`config.mk`:
```
export PLATFORM = ihp-sg13g2
export DESIGN_NAME = node_search_unit
export DESIGN_NICKNAME = d
export VERILOG_FILES = /design/src/rtl/circuit_pkg.sv /design/src/rtl/node_table_regfile.sv /design/src/rtl/node_search_unit.sv
export SDC_FILE = /design/constraint.sdc
export NUM_CORES = 1
export LEC_CHECK = 0
export BUFFER_PORTS_ARGS = -buffer_cell sg13g2_buf_1
export CORE_MARGIN = 20
export CORE_UTILIZATION = 30
export DETAILED_ROUTE_END_ITERATION = 8
export PLACE_DENSITY = 0.57
export SYNTH_ARGS = -nofsm -noshare
export SYNTH_HDL_FRONTEND = slang
export SYNTH_SLANG_ARGS = --single-unit
```
`constraint.sdc`:
```
create_clock -name clk -period 3.84 [get_ports clk]
set_input_delay 0.384 -clock clk [delete_from_list [all_inputs] [get_ports clk]]
set_output_delay 0.384 -clock clk [all_outputs]
set_load 0.03 [all_outputs]
```
`src/rtl/circuit_pkg.sv`:
```
// Shared definitions for the circuit-drawing datapath.
// Holds the default geometry of the node-column table, the search FSM state
// encoding, the request-origin tag and the table entry layout.
package circuit_pkg;

  localparam int NODE_ID_W     = 5;   // node ID width
  localparam int X_W           = 9;   // x-coordinate width (320-pixel screen)
  localparam int MAX_NODES_DEF = 16;  // default number of table entries
  localparam int X_BASE_DEF    = 20;  // default x of entry 0
  localparam int X_STEP_DEF    = 18;  // default pitch between node columns

  typedef enum logic [1:0] {
    ST_IDLE,
    ST_CLEAR,
    ST_SCAN,
    ST_DONE
  } state_t;

  // Which handshake started the current operation; DONE waits on that go only.
  typedef enum logic [1:0] {
    OP_CLEAR,
    OP_A,
    OP_B
  } op_t;

  typedef struct packed {
    logic                 valid;
    logic [NODE_ID_W-1:0] id;
    logic [X_W-1:0]       x;
  } node_entry_t;

endpackage

```
`src/rtl/node_table_regfile.sv`:
```
// Node-ID to x-column table.
// Ports:
//   clk, rst_n          clock, asynchronous active-low reset (invalidates all)
//   wr_en/wr_idx/wr_id/wr_x   synchronous write of one valid entry
//   clr_en/clr_idx      synchronous invalidate of one entry
//   rd_idx/rd_entry     combinational read by index
module node_table_regfile
  import circuit_pkg::*;
#(
  parameter  int DEPTH = MAX_NODES_DEF,
  localparam int AW    = $clog2(DEPTH)
) (
  input  logic                 clk,
  input  logic                 rst_n,
  input  logic                 wr_en,
  input  logic [AW-1:0]        wr_idx,
  input  logic [NODE_ID_W-1:0] wr_id,
  input  logic [X_W-1:0]       wr_x,
  input  logic                 clr_en,
  input  logic [AW-1:0]        clr_idx,
  input  logic [AW-1:0]        rd_idx,
  output node_entry_t          rd_entry
);

  logic [DEPTH-1:0]     valid_q;
  logic [NODE_ID_W-1:0] id_q [DEPTH];
  logic [X_W-1:0]       x_q  [DEPTH];

  // NOTE: only the valid bits are reset; the payload is meaningless while
  // valid is low, so it is left unreset and can map onto plain storage.
  always_ff @(posedge clk or negedge rst_n) begin
    if (!rst_n) begin
      valid_q <= '0;
    end else begin
      if (wr_en)  valid_q[wr_idx]  <= 1'b1;
      if (clr_en) valid_q[clr_idx] <= 1'b0;
    end
  end

  always_ff @(posedge clk) begin
    if (wr_en) begin
      id_q[wr_idx] <= wr_id;
      x_q[wr_idx]  <= wr_x;
    end
  end

  always_comb begin
    rd_entry.valid = valid_q[rd_idx];
    rd_entry.id    = id_q[rd_idx];
    rd_entry.x     = x_q[rd_idx];
  end

endmodule

```
`src/rtl/node_search_unit.sv`:
```
// Node search unit: services clear / node-A / node-B lookups for the
// configure-circuit controller. A lookup scans the node table one entry per
// cycle; an unknown ID gets the next free column, x = X_BASE + n*X_STEP.
// Ports:
//   clk, program_resetn                   clock, asynchronous active-low reset
//   go_reset_data / data_reset_done       table clear handshake
//   go_search_node_A/B, node_A/B_id       lookup requests and IDs
//   node_A/B_found, node_A/B_x, node_A/B_new   lookup results
//   table_full_error                      sticky: allocation with a full table
//   node_count                            number of valid entries
module node_search_unit
  import circuit_pkg::*;
#(
  parameter  int MAX_NODES = MAX_NODES_DEF,
  parameter  int X_BASE    = X_BASE_DEF,
  parameter  int X_STEP    = X_STEP_DEF,
  localparam int CW        = $clog2(MAX_NODES) + 1,
  localparam int AW        = $clog2(MAX_NODES)
) (
  input  logic                 clk,
  input  logic                 program_resetn,
  input  logic                 go_reset_data,
  output logic                 data_reset_done,
  input  logic                 go_search_node_A,
  input  logic                 go_search_node_B,
  input  logic [NODE_ID_W-1:0] node_A_id,
  input  logic [NODE_ID_W-1:0] node_B_id,
  output logic                 node_A_found,
  output logic                 node_B_found,
  output logic [X_W-1:0]       node_A_x,
  output logic [X_W-1:0]       node_B_x,
  output logic                 node_A_new,
  output logic                 node_B_new,
  output logic                 table_full_error,
  output logic [CW-1:0]        node_count
);

  state_t               state_q, state_n;
  op_t                  op_q, op_n;
  logic [CW-1:0]        idx_q, idx_n;
  logic [CW-1:0]        count_q, count_n;
  logic [NODE_ID_W-1:0] id_q, id_n;
  logic                 err_q, err_n;
  logic                 done_q, done_n;
  logic                 a_found_q, a_found_n, b_found_q, b_found_n;
  logic [X_W-1:0]       a_x_q, a_x_n, b_x_q, b_x_n;
  logic                 a_new_q, a_new_n, b_new_q, b_new_n;

  logic                 wr_en, clr_en, go_active;
  logic                 res_valid, res_new;
  logic [X_W-1:0]       res_x, alloc_x;
  node_entry_t          rd_entry;

  node_table_regfile #(.DEPTH(MAX_NODES)) u_table (
    .clk      (clk),
    .rst_n    (program_resetn),
    .wr_en    (wr_en),
    .wr_idx   (count_q[AW-1:0]),
    .wr_id    (id_q),
    .wr_x     (alloc_x),
    .clr_en   (clr_en),
    .clr_idx  (idx_q[AW-1:0]),
    .rd_idx   (idx_q[AW-1:0]),
    .rd_entry (rd_entry)
  );

  // Column of the next allocation, evaluated at X_W width.
  assign alloc_x = X_W'(X_BASE) + X_W'(count_q) * X_W'(X_STEP);

  // The go that launched the current operation; DONE is released when it drops.
  always_comb begin
    go_active = 1'b0;
    case (op_q)
      OP_CLEAR: go_active = go_reset_data;
      OP_A:     go_active = go_search_node_A;
      OP_B:     go_active = go_search_node_B;
      default:  go_active = 1'b0;
    endcase
  end

  always_comb begin
    // NOTE: every target gets a default first so no path can infer a latch.
    state_n   = state_q;
    op_n      = op_q;
    idx_n     = idx_q;
    id_n      = id_q;
    count_n   = count_q;
    err_n     = err_q;
    done_n    = done_q;
    a_found_n = a_found_q;
    b_found_n = b_found_q;
    a_x_n     = a_x_q;
    b_x_n     = b_x_q;
    a_new_n   = a_new_q;
    b_new_n   = b_new_q;
    wr_en     = 1'b0;
    clr_en    = 1'b0;
    res_valid = 1'b0;
    res_x     = '0;
    res_new   = 1'b0;

    unique case (state_q)
      ST_IDLE: begin
        if (go_reset_data) begin
          state_n = ST_CLEAR;
          op_n    = OP_CLEAR;
          idx_n   = '0;
        end else if (go_search_node_A) begin
          state_n = ST_SCAN;
          op_n    = OP_A;
          id_n    = node_A_id;
          idx_n   = '0;
        end else if (go_search_node_B) begin
          state_n = ST_SCAN;
          op_n    = OP_B;
          id_n    = node_B_id;
          idx_n   = '0;
        end
      end

      ST_CLEAR: begin
        clr_en = 1'b1;
        if (idx_q == CW'(MAX_NODES - 1)) begin
          count_n = '0;
          err_n   = 1'b0;
          done_n  = 1'b1;
          state_n = ST_DONE;
        end else begin
          idx_n = idx_q + CW'(1);
        end
      end

      ST_SCAN: begin
        if (go_reset_data) begin
          // A clear request overrides the search: nothing is written.
          state_n = ST_CLEAR;
          op_n    = OP_CLEAR;
          idx_n   = '0;
        end else if (idx_q < count_q) begin
          if (rd_entry.valid && (rd_entry.id == id_q)) begin
            res_valid = 1'b1;
            res_x     = rd_entry.x;
          end else begin
            idx_n = idx_q + CW'(1);
          end
        end else if (count_q < CW'(MAX_NODES)) begin
          wr_en     = 1'b1;
          count_n   = count_q + CW'(1);
          res_valid = 1'b1;
          res_x     = alloc_x;
          res_new   = 1'b1;
        end else begin
          // Full table: flag it but still complete so the controller moves on.
          err_n     = 1'b1;
          res_valid = 1'b1;
        end
      end

      ST_DONE: begin
        if (!go_active) begin
          state_n   = ST_IDLE;
          done_n    = 1'b0;
          a_found_n = 1'b0;
          b_found_n = 1'b0;
        end
      end

      default: state_n = ST_IDLE;
    endcase

    if (res_valid) begin
      state_n = ST_DONE;
      if (op_q == OP_B) begin
        b_found_n = 1'b1;
        b_x_n     = res_x;
        b_new_n   = res_new;
      end else begin
        a_found_n = 1'b1;
        a_x_n     = res_x;
        a_new_n   = res_new;
      end
    end
  end

  // NOTE: state registers use non-blocking assignments so every flop samples
  // the pre-edge value of every other flop.
  always_ff @(posedge clk or negedge program_resetn) begin
    if (!program_resetn) begin
      state_q   <= ST_IDLE;
      op_q      <= OP_CLEAR;
      idx_q     <= '0;
      count_q   <= '0;
      id_q      <= '0;
      err_q     <= 1'b0;
      done_q    <= 1'b0;
      a_found_q <= 1'b0;
      b_found_q <= 1'b0;
      a_x_q     <= '0;
      b_x_q     <= '0;
      a_new_q   <= 1'b0;
      b_new_q   <= 1'b0;
    end else begin
      state_q   <= state_n;
      op_q      <= op_n;
      idx_q     <= idx_n;
      count_q   <= count_n;
      id_q      <= id_n;
      err_q     <= err_n;
      done_q    <= done_n;
      a_found_q <= a_found_n;
      b_found_q <= b_found_n;
      a_x_q     <= a_x_n;
      b_x_q     <= b_x_n;
      a_new_q   <= a_new_n;
      b_new_q   <= b_new_n;
    end
  end

  assign data_reset_done  = done_q;
  assign node_A_found     = a_found_q;
  assign node_B_found     = b_found_q;
  assign node_A_x         = a_x_q;
  assign node_B_x         = b_x_q;
  assign node_A_new       = a_new_q;
  assign node_B_new       = b_new_q;
  assign table_full_error = err_q;
  assign node_count       = count_q;

endmodule

```
==> flow_metrics.env, run 1 <==
export IMPL_setup_violations=0
export IMPL_n_tap_cell=0
export IMPL_grt_setup_unrepaired="no"
export IMPL_wl_per_cell_um=32.5
export IMPL_drv_fanout=0
export IMPL_initial_core_util=0.307
export IMPL_hold_violations=0
export IMPL_final_area_mm2=0.0256
export IMPL_drv_cap=0
export IMPL_grt_pass1_wl_um=60500
export IMPL_critical_path_arrival_ns=3.03
export IMPL_path_clk_slew_ns=0.03
export IMPL_dp_hpwl_um=29900
export IMPL_port_buffers=41
export IMPL_status="finished, final reports clean"
export IMPL_worstSetupPathType="reg2reg"
export IMPL_netlist_area_mm2=0.0219
export IMPL_period_share=0.740
export IMPL_die_area_mm2=0.0962
export IMPL_endpoint_kind="register"
export IMPL_final_common_cell="dfrbpq_1"
export IMPL_max_freq_mhz=352
export IMPL_ys_warn_count=1
export IMPL_drc_errors=0
export IMPL_p_per_area_mw_per_mm2=328
export IMPL_hold_buffers=0
export IMPL_vias=7311
export IMPL_drive_gt1_frac=0.0606
export IMPL_setup_tns_ns=0
export IMPL_grt_usage=0.0543
export IMPL_postCtsResizedCells=0
export IMPL_core_area_mm2=0.0714
export IMPL_globalplace_congestion=0.501
export IMPL_ir_worst_vdd_uv=6860
export IMPL_worst_slew_pin_transition_ns=0.779
export IMPL_synth_seq_cells=265
export IMPL_antenna_found_initial=0
export IMPL_seq_area_frac_synth=0.593
export IMPL_crit_fanout=8
export IMPL_clk_latency_ns=0.31
export IMPL_ant_nets=0
export IMPL_place_area_mm2=0.0235
export IMPL_die_x_um=310
export IMPL_grt_pass1_vias=8160
export IMPL_core_rowCount=70
export IMPL_cts_root_buf="buf_8"
export IMPL_first_pass_iters=4
export IMPL_final_util=0.359
export IMPL_first_iter_violations=342
export IMPL_cellLeakagePower_uw=3.01
export IMPL_numCtsBuffers=43
export IMPL_vias_per_cell=5.98
export IMPL_mostFrequentLayoutCells="dfrbpq_1, tiehi, buf_1"
export IMPL_hold_class="reg2reg"
export IMPL_fin_nets=1231
export IMPL_synth_cells=910
export IMPL_cts_setup_buffers=0
export IMPL_min_period_ns=2.84
export IMPL_ios=44
export IMPL_ys_types=36
export IMPL_fp_dieH_um=310
export IMPL_relSlewSlack=0.689
export IMPL_slew_viol_final=0
export IMPL_avgSynthCellArea_um2=24.1
export IMPL_place_inst=1171
export IMPL_worstPathRequired_ns=4.03
export IMPL_overflow=0
export IMPL_area_growth_pct=17.0
export IMPL_startpoint_type="register"
export IMPL_skew_ns=0.0116
export IMPL_htreeDepth=3
export IMPL_cts_sinks=265
export IMPL_cts_tree="built"
export IMPL_grt_max_degree=9
export IMPL_clockBufferDepth=3
export IMPL_antennaDiodeCount=0
export IMPL_drt_total_wl_um=39700
export IMPL_final_cells=1222
## layout make-up
type / count / area, um2
Tie cell: 210 / 1520
Clock inverter: 1 / 5.44
Sequential cell: 265 / 13000
Multi-Input combinational cell: 548 / 7980
Clock buffer: 50 / 2070
Timing Repair Buffer: 126 / 924
Inverter: 22 / 125
Fill cell: 4381 / 45800
## cell usage after synthesis
cell type  instances  area (um2)
dfrbpq_1         265       13000
mux2_1           112        2030
mux4_1            63        2400
and2_1            51         463
nand2b_1          45         408
buf_1             38         276
nor2b_1           37         336
nor2_1            34         247
o21ai_1           34         308
nand2_1           31         225
a22oi_1           23         250
or2_1             23         209
a21oi_1           22         200
inv_1             19         103
buf_2             16         145
a21o_1            15         191
buf_4             11         160
nor3_1            11        99.8
nand2_2            9        98.0
buf_8              7         165
nand3_1            7        63.5
xnor2_1            7         102
nor3_2             6        98.0
a221oi_1           4        58.1
inv_2              3        21.8
nand4_1            3        32.7
and3_1             2        25.4
nor2_2             2        21.8
nor4_2             2        43.5
or4_1              2        29.0
and4_1             1        14.5
buf_16             1        45.4
or3_1              1        12.7
tiehi              1        7.26
tielo              1        7.26
xor2_1             1        14.5
## report_power, final
part	internal, uW	switching (uW)	total (uW)
clock network	1720	836	2560
registers	4050	129	4180
logic	946	712	1660
## worst paths after layout
path	start	end	slack, ns	cells after the start
max	idx_q[0]	node_B_x[8]	1.0	11
min	u_table.x_q[14][2]	u_table.x_q[14][2]	0.27	1
max reg2reg	idx_q[0]	node_B_x[8]	1.0	11
min reg2reg	u_table.x_q[14][2]	u_table.x_q[14][2]	0.27	1
max in group asynchronous	program_resetn	u_table.valid_q[4]	2.66	4
min in group asynchronous	program_resetn	idx_q[1]	0.37	1
## cell families (layout without fill, tap and decap cells)
family / Yosys count / count (layout) / synth area share
other: 2 / 210 / 0.000663
and+or+nand+nor: 267 / 267 / 0.111
buffers and inverters: 95 / 199 / 0.0419
AOI/OAI and AO/OA: 98 / 98 / 0.0460
DFF: 265 / 265 / 0.593
xor gates and xnor gates: 8 / 8 / 0.00530
muxes: 175 / 175 / 0.202
## metrics by stage
stage	hold slack, ns	setup slack, ns	power (uW)
floorplan	0.254	2.10	5620
global placement	0.263	1.03	5880
detailed placement	0.264	0.981	5880
CTS	0.242	0.983	8440
global route	0.259	0.754	8650
finish	0.270	0.997	8390
## critical path, cell delays in order (launching register included)
cell and delay, ns:
dfrbpq_1 0.28, buf_1 0.19, buf_1 0.20, mux2_1 0.20
mux4_1 0.20, xnor2_1 0.08, nand3_1 0.13, a221oi_1 0.44
o21ai_1 0.36, nor3_2 0.18, buf_1 0.26, mux2_1 0.21
## state kept, by name, indices dropped and copies added (netlist names), 2 cells and up
register	cells
u_table.id_q	80
u_table.valid_q	16
u_table.x_q	128
node_count	5
id_q	5
op_q	2
idx_q	5
state_q	2
node_A_x	8
node_B_x	8
## metal layers
| metal | global-route usage | share of wire | vias up | wire [um] |
|---|---|---|---|---|
| Metal5 | 0 | 0 | - | 0 |
| Metal4 | 0 | 0.012 | 0 | 467 |
| Metal3 | 0.0932 | 0.47 | 57 | 18500 |
| Metal2 | 0.127 | 0.52 | 3374 | 20700 |
| Metal1 | - | - | 3880 | - |
Power figures use the tool's default switching activity.
==> run 2, diff against run 1 <==
--- a/config.mk
+++ b/config.mk
@@ -9,7 +9,7 @@
 export CORE_MARGIN = 20
 export CORE_UTILIZATION = 30
 export DETAILED_ROUTE_END_ITERATION = 8
-export PLACE_DENSITY = 0.57
+export PLACE_DENSITY = 0.58
 export SYNTH_ARGS = -nofsm -noshare
 export SYNTH_HDL_FRONTEND = slang
 export SYNTH_SLANG_ARGS = --single-unit
==> constraint.sdc (replaced) <==
create_clock -name clk -period 2.5 [get_ports clk]
set_input_delay 0.25 -clock clk [delete_from_list [all_inputs] [get_ports clk]]
set_output_delay 0.25 -clock clk [all_outputs]
set_load 0.03 [all_outputs]
==> run 2 against run 1 <==
Count of clock-buffer cells in the layout did not move. Flip-flop and latch count did not move. Clock skew fell by 0.0050 ns. Design area rose by 0.84%. Critical endpoint is now u_table.x_q[3][2]. Fmax rose by 22%. Worst hold slack got worse by 0.093 ns. Global-route usage fell by 0.10 points. Final cell count rose by 1.2%. Clock power rose by 54%. First-iteration DRC count fell by 39%. Highest routed layer unchanged. Utilization rose by 0.30 points. Critical path depth did not move.
==> flow_metrics.env, run 2 (synthesis results as in run 1) <==
export IMPL_status="finished, final reports clean"
export IMPL_p_switching_uw=2600
export IMPL_hold_buffers=0
export IMPL_first_pass_iters=4
export IMPL_worstPathRequired_ns=2.70
export IMPL_final_cells=1237
export IMPL_clkPwrFrac=0.304
export IMPL_overflow=0
export IMPL_wl_per_cell_um=31.6
export IMPL_endpoint_kind="register"
export IMPL_critical_path_arrival_ns=2.52
export IMPL_die_x_um=310
export IMPL_grt_max_degree=9
export IMPL_final_util=0.362
export IMPL_fillers=4378
export IMPL_min_period_ns=2.33
export IMPL_drv_cap=0
export IMPL_antenna_found_initial=0
export IMPL_place_inst=1182
export IMPL_grt_pass1_wl_um=59300
export IMPL_combPwrFrac=0.199
export IMPL_final_area_mm2=0.0258
export IMPL_worst_slew_pin_transition_ns=0.429
export IMPL_clk_latency_ns=0.31
export IMPL_area_growth_pct=18.0
export IMPL_core_area_mm2=0.0714
export IMPL_skew_ns=0.00662
export IMPL_largest_register_ffs=128
export IMPL_ir_worst_vdd_uv=6270
export IMPL_drt_total_wl_um=39100
export IMPL_globalplace_congestion=0.477
export IMPL_top_regs="u_table.x_q x128, u_table.id_q x80, u_table.valid_q x16"
export IMPL_crit_fanout=8
export IMPL_period_share=0.931
export IMPL_p_seq_frac=0.496
export IMPL_hold_class="in2reg"
export IMPL_setup_violations=0
export IMPL_drc_errors=0
export IMPL_vias=7353
export IMPL_core_rowCount=70
export IMPL_vias_per_cell=5.94
export IMPL_n_tap_cell=0
export IMPL_antennaDiodeCount=0
export IMPL_dp_hpwl_um=28800
export IMPL_die_area_mm2=0.0962
export IMPL_fin_nets=1246
export IMPL_cts_tree="built"
export IMPL_p_int_uw=10300
export IMPL_cts_root_buf="buf_8"
export IMPL_drv_fanout=0
export IMPL_max_freq_mhz=429
export IMPL_worstSetupPathType="reg2reg"
export IMPL_power_total_uw=12900
export IMPL_numCtsBuffers=43
export IMPL_htreeDepth=3
export IMPL_fp_dieH_um=310
export IMPL_hold_violations=0
export IMPL_ant_nets=0
export IMPL_initial_core_util=0.307
export IMPL_drive_gt1_frac=0.0808
export IMPL_setup_tns_ns=0
export IMPL_grt_setup_unrepaired="no"
export IMPL_port_buffers=41
export IMPL_cts_sinks=265
export IMPL_regMostFlops="u_table.x_q"
export IMPL_grt_usage=0.0533
export IMPL_slew_viol_final=0
export IMPL_ios=44
export IMPL_mostFrequentLayoutCells="dfrbpq_1, tiehi, buf_1"
export IMPL_p_sw_frac=0.201
export IMPL_startpoint_type="register"
export IMPL_place_area_mm2=0.0237
export IMPL_first_iter_violations=209
export IMPL_grt_pass1_vias=8050
export IMPL_clockBufferDepth=3
export IMPL_final_common_cell="dfrbpq_1"
export IMPL_relSlewSlack=0.829
export IMPL_path_clk_slew_ns=0.03
export IMPL_p_per_area_mw_per_mm2=501
export IMPL_cellLeakagePower_uw=3.00
## run 2: final cells by class
class                   count  area, um2  area share
flip-flops and latches    265      13000       0.503
multi-input cells         548       7980       0.309
clock buffers              50       2070      0.0802
tie cells                 210       1520      0.0590
repair buffers            141       1140      0.0441
inverters                  22        125     0.00485
clock inverters             1       5.44    0.000211
## run 2: power groups by stage
stage	logic, uW	clock network [uW]	registers (uW)
final	2580	3940	6430
after global routing	2750	4120	6460
after CTS	2580	3970	6430
after detailed placement	2570	0	6480
after global placement	2570	0	6480
after floorplan	2240	0	6380
## run 2: worst paths after layout
path,startpoint,end,slack (ns),depth (start not counted)
worst max-delay path,idx_q[0],u_table.x_q[3][2],0.17,11
worst min-delay path,node_B_id[4],id_q[4],0.18,3
worst max register to register,idx_q[0],u_table.x_q[3][2],0.17,11
worst min register to register,u_table.x_q[9][8],u_table.x_q[9][8],0.27,1
max in group asynchronous,program_resetn,idx_q[0],1.49,4
min in group asynchronous,program_resetn,id_q[2],0.29,1
## run 2: layer usage
layer	vias up	wire (um)	GRT usage
Metal2	3388	20200	0.124
Metal4	0	279	0
Metal3	57	18600	0.0922
Metal5	-	0	0
Metal1	3908	-	-
## run 2: through the flow
stage          hold slack (ns)  setup slack [ns]
2_1_floorplan            0.254             0.759
3_3_place_gp             0.263             0.119
3_5_place_dp             0.264            0.0865
4_1_cts                  0.142            0.0864
5_1_grt                  0.151           0.00714
6_report                 0.177             0.171
## run 2: worst max-delay path: stages, from the launching register on
cell	delay [ns]
dfrbpq_1	0.29
buf_2	0.19
buf_2	0.19
nand2b_1	0.12
a21o_1	0.13
a221oi_1	0.09
or3_1	0.20
a21o_1	0.24
nor2_1	0.20
nand2_2	0.28
buf_4	0.18
and2_1	0.09
## run 2: repair_timing
item,4_1_cts,5_1_grt
endpoints found under the setup margin,0,13
setup buffers,0,4
gates resized for setup,0,1
==> run 3, diff against run 2 <==
--- a/config.mk
+++ b/config.mk
@@ -6,10 +6,11 @@
 export NUM_CORES = 1
 export LEC_CHECK = 0
 export BUFFER_PORTS_ARGS = -buffer_cell sg13g2_buf_1
-export CORE_MARGIN = 20
+export CORE_MARGIN = 30
 export CORE_UTILIZATION = 30
 export DETAILED_ROUTE_END_ITERATION = 8
 export PLACE_DENSITY = 0.58
+export REMOVE_ABC_BUFFERS = 1
 export SYNTH_ARGS = -nofsm -noshare
 export SYNTH_HDL_FRONTEND = slang
 export SYNTH_SLANG_ARGS = --single-unit
==> run 3 against run 2 <==
Total power about the same. Combinational power about the same. Critical path type unchanged. Design area decreased by 0.18%. Register-to-register slack better by 0.12 ns. Count of clock-buffer cells in the layout is the same. Non-clock buffer count is 6 lower. Utilization fell by 0.57 points.
==> flow_metrics.env, run 3 (synthesis results as in run 1) <==
export IMPL_cts_tree="built"
export IMPL_preCtsSetupSlack_ns=0.309
export IMPL_final_util=0.356
export IMPL_grt_max_degree=9
export IMPL_cts_sinks=265
export IMPL_fin_nets=1240
export IMPL_grt_setup_unrepaired="no"
export IMPL_setup_violations=0
export IMPL_globalplace_congestion=0.499
export IMPL_postCtsResizedCells=0
export IMPL_setup_ws_ns=0.287
export IMPL_die_area_mm2=0.109
export IMPL_area_growth_pct=17.8
export IMPL_numCtsBuffers=43
export IMPL_period_share=0.885
export IMPL_vias_per_cell=5.98
export IMPL_startpoint_type="register"
export IMPL_hold_buffers=0
export IMPL_critPathTopFamily="simple AND/OR/NAND/NOR gates"
export IMPL_path_clk_slew_ns=0.03
export IMPL_max_freq_mhz=452
export IMPL_mostFrequentLayoutCells="dfrbpq_1, tiehi, mux2_1"
export IMPL_drv_fanout=0
export IMPL_drive_gt1_frac=0.0796
export IMPL_cp_buffers_inverters=3
export IMPL_cellLeakagePower_uw=3.07
export IMPL_drc_errors=0
export IMPL_ant_nets=0
export IMPL_wl_metal4_um=433
export IMPL_antennaDiodeCount=0
export IMPL_clockBufferDepth=3
export IMPL_largest_register_ffs=128
export IMPL_cts_setup_buffers=0
export IMPL_critical_path_arrival_ns=2.40
export IMPL_wl_per_cell_um=30.7
export IMPL_final_common_cell="dfrbpq_1"
export IMPL_slew_viol_final=0
export IMPL_ir_worst_vdd_uv=5110
export IMPL_hold_class="in2reg"
export IMPL_core_rowCount=71
export IMPL_grt_pass1_wl_um=57900
export IMPL_crit_fanout=8
export IMPL_die_x_um=330
export IMPL_antenna_found_initial=0
export IMPL_relSlewSlack=0.823
export IMPL_path_cells="buf_1, nand2b_1, a21o_1, a221oi_1, or3_1, a21o_1, buf_4, nor2_1, nand2_2, buf_4, and2_1"
export IMPL_clk_latency_ns=0.31
export IMPL_endpoint_kind="register"
export IMPL_ios=44
export IMPL_skew_ns=0.00864
export IMPL_metal2_length_um=18500
export IMPL_timing_hold_ws_ns=0.166
export IMPL_metal3WireLength_um=18900
export IMPL_regMostFlops="u_table.x_q"
export IMPL_vias=7363
export IMPL_place_area_mm2=0.0237
export IMPL_slowest_delay_ns=0.30
export IMPL_worstPathRequired_ns=2.69
export IMPL_status="finished, final reports clean"
export IMPL_port_buffers=41
export IMPL_first_iter_violations=361
export IMPL_dp_hpwl_um=28300
export IMPL_final_area_mm2=0.0258
export IMPL_overflow=0
export IMPL_n_tap_cell=0
export IMPL_drv_cap=0
export IMPL_grt_usage=0.0456
export IMPL_cp_slowest_cell="nand2_2"
export IMPL_first_pass_iters=4
export IMPL_htreeDepth=3
export IMPL_fp_dieH_um=330
export IMPL_hold_violations=0
export IMPL_grt_pass1_vias=8137
export IMPL_cts_root_buf="buf_8"
export IMPL_initial_core_util=0.302
export IMPL_worst_slew_pin_transition_ns=0.444
export IMPL_drt_total_wl_um=37800
export IMPL_p_per_area_mw_per_mm2=502
export IMPL_top_regs="u_table.x_q x128, u_table.id_q x80, u_table.valid_q x16"
export IMPL_min_period_ns=2.21
export IMPL_core_area_mm2=0.0724
export IMPL_worstSetupPathType="reg2reg"
run 3: cell types whose count changed in the layout (fill, tap and decap cells not counted):
cell   change
buf_1      -4
buf_2      -2
run 3: per-stage QoR:
step                TNS, ns  power [uW]  cells
floorplan           -213.52        8690   1045
global placement          0        9070   1180
global route              0       13300   1231
finish                    0       13000   1231
CTS                       0       13000   1231
detailed placement        0        9060   1180
run 3: path summary, 6_finish.rpt:
kind | from | to | slack, ns | cells past startpoint
max reg2reg | idx_q[0] | u_table.x_q[4][8] | 0.29 | 11
max | idx_q[0] | u_table.x_q[4][8] | 0.29 | 11
min | node_B_id[4] | id_q[4] | 0.17 | 3
min reg2reg | u_table.x_q[12][1] | u_table.x_q[12][1] | 0.27 | 1
max in group asynchronous | program_resetn | node_B_x[1] | 1.72 | 3
min in group asynchronous | program_resetn | idx_q[0] | 0.26 | 1
run 3: area by class of cell:
| cell class | instances | area, um2 |
|---|---|---|
| fill | 4444 | 46600 |
| clock buffer | 50 | 2070 |
| tie | 210 | 1520 |
| multi-input combinational | 548 | 7980 |
| sequential | 265 | 13000 |
| timing repair buffer | 135 | 1090 |
| clock inverter | 1 | 5.44 |
| inverter | 22 | 125 |
run 3: worst min-delay path: stages:
cell	delay (ns)
buf_1	0.05
a22oi_1	0.07
o21ai_1	0.07
run 3: where the power goes:
part / internal [uW] / switching, uW
Clock: 2640 / 1300
Combinational: 1480 / 1130
Sequential: 6220 / 186
run 3: layer usage:
layer	up-vias	global-route usage	share of wire
Metal5	-	0	0
Metal4	0	0	0.011
Metal3	66	0.0825	0.50
Metal2	3394	0.101	0.49
Metal1	3903	-	-
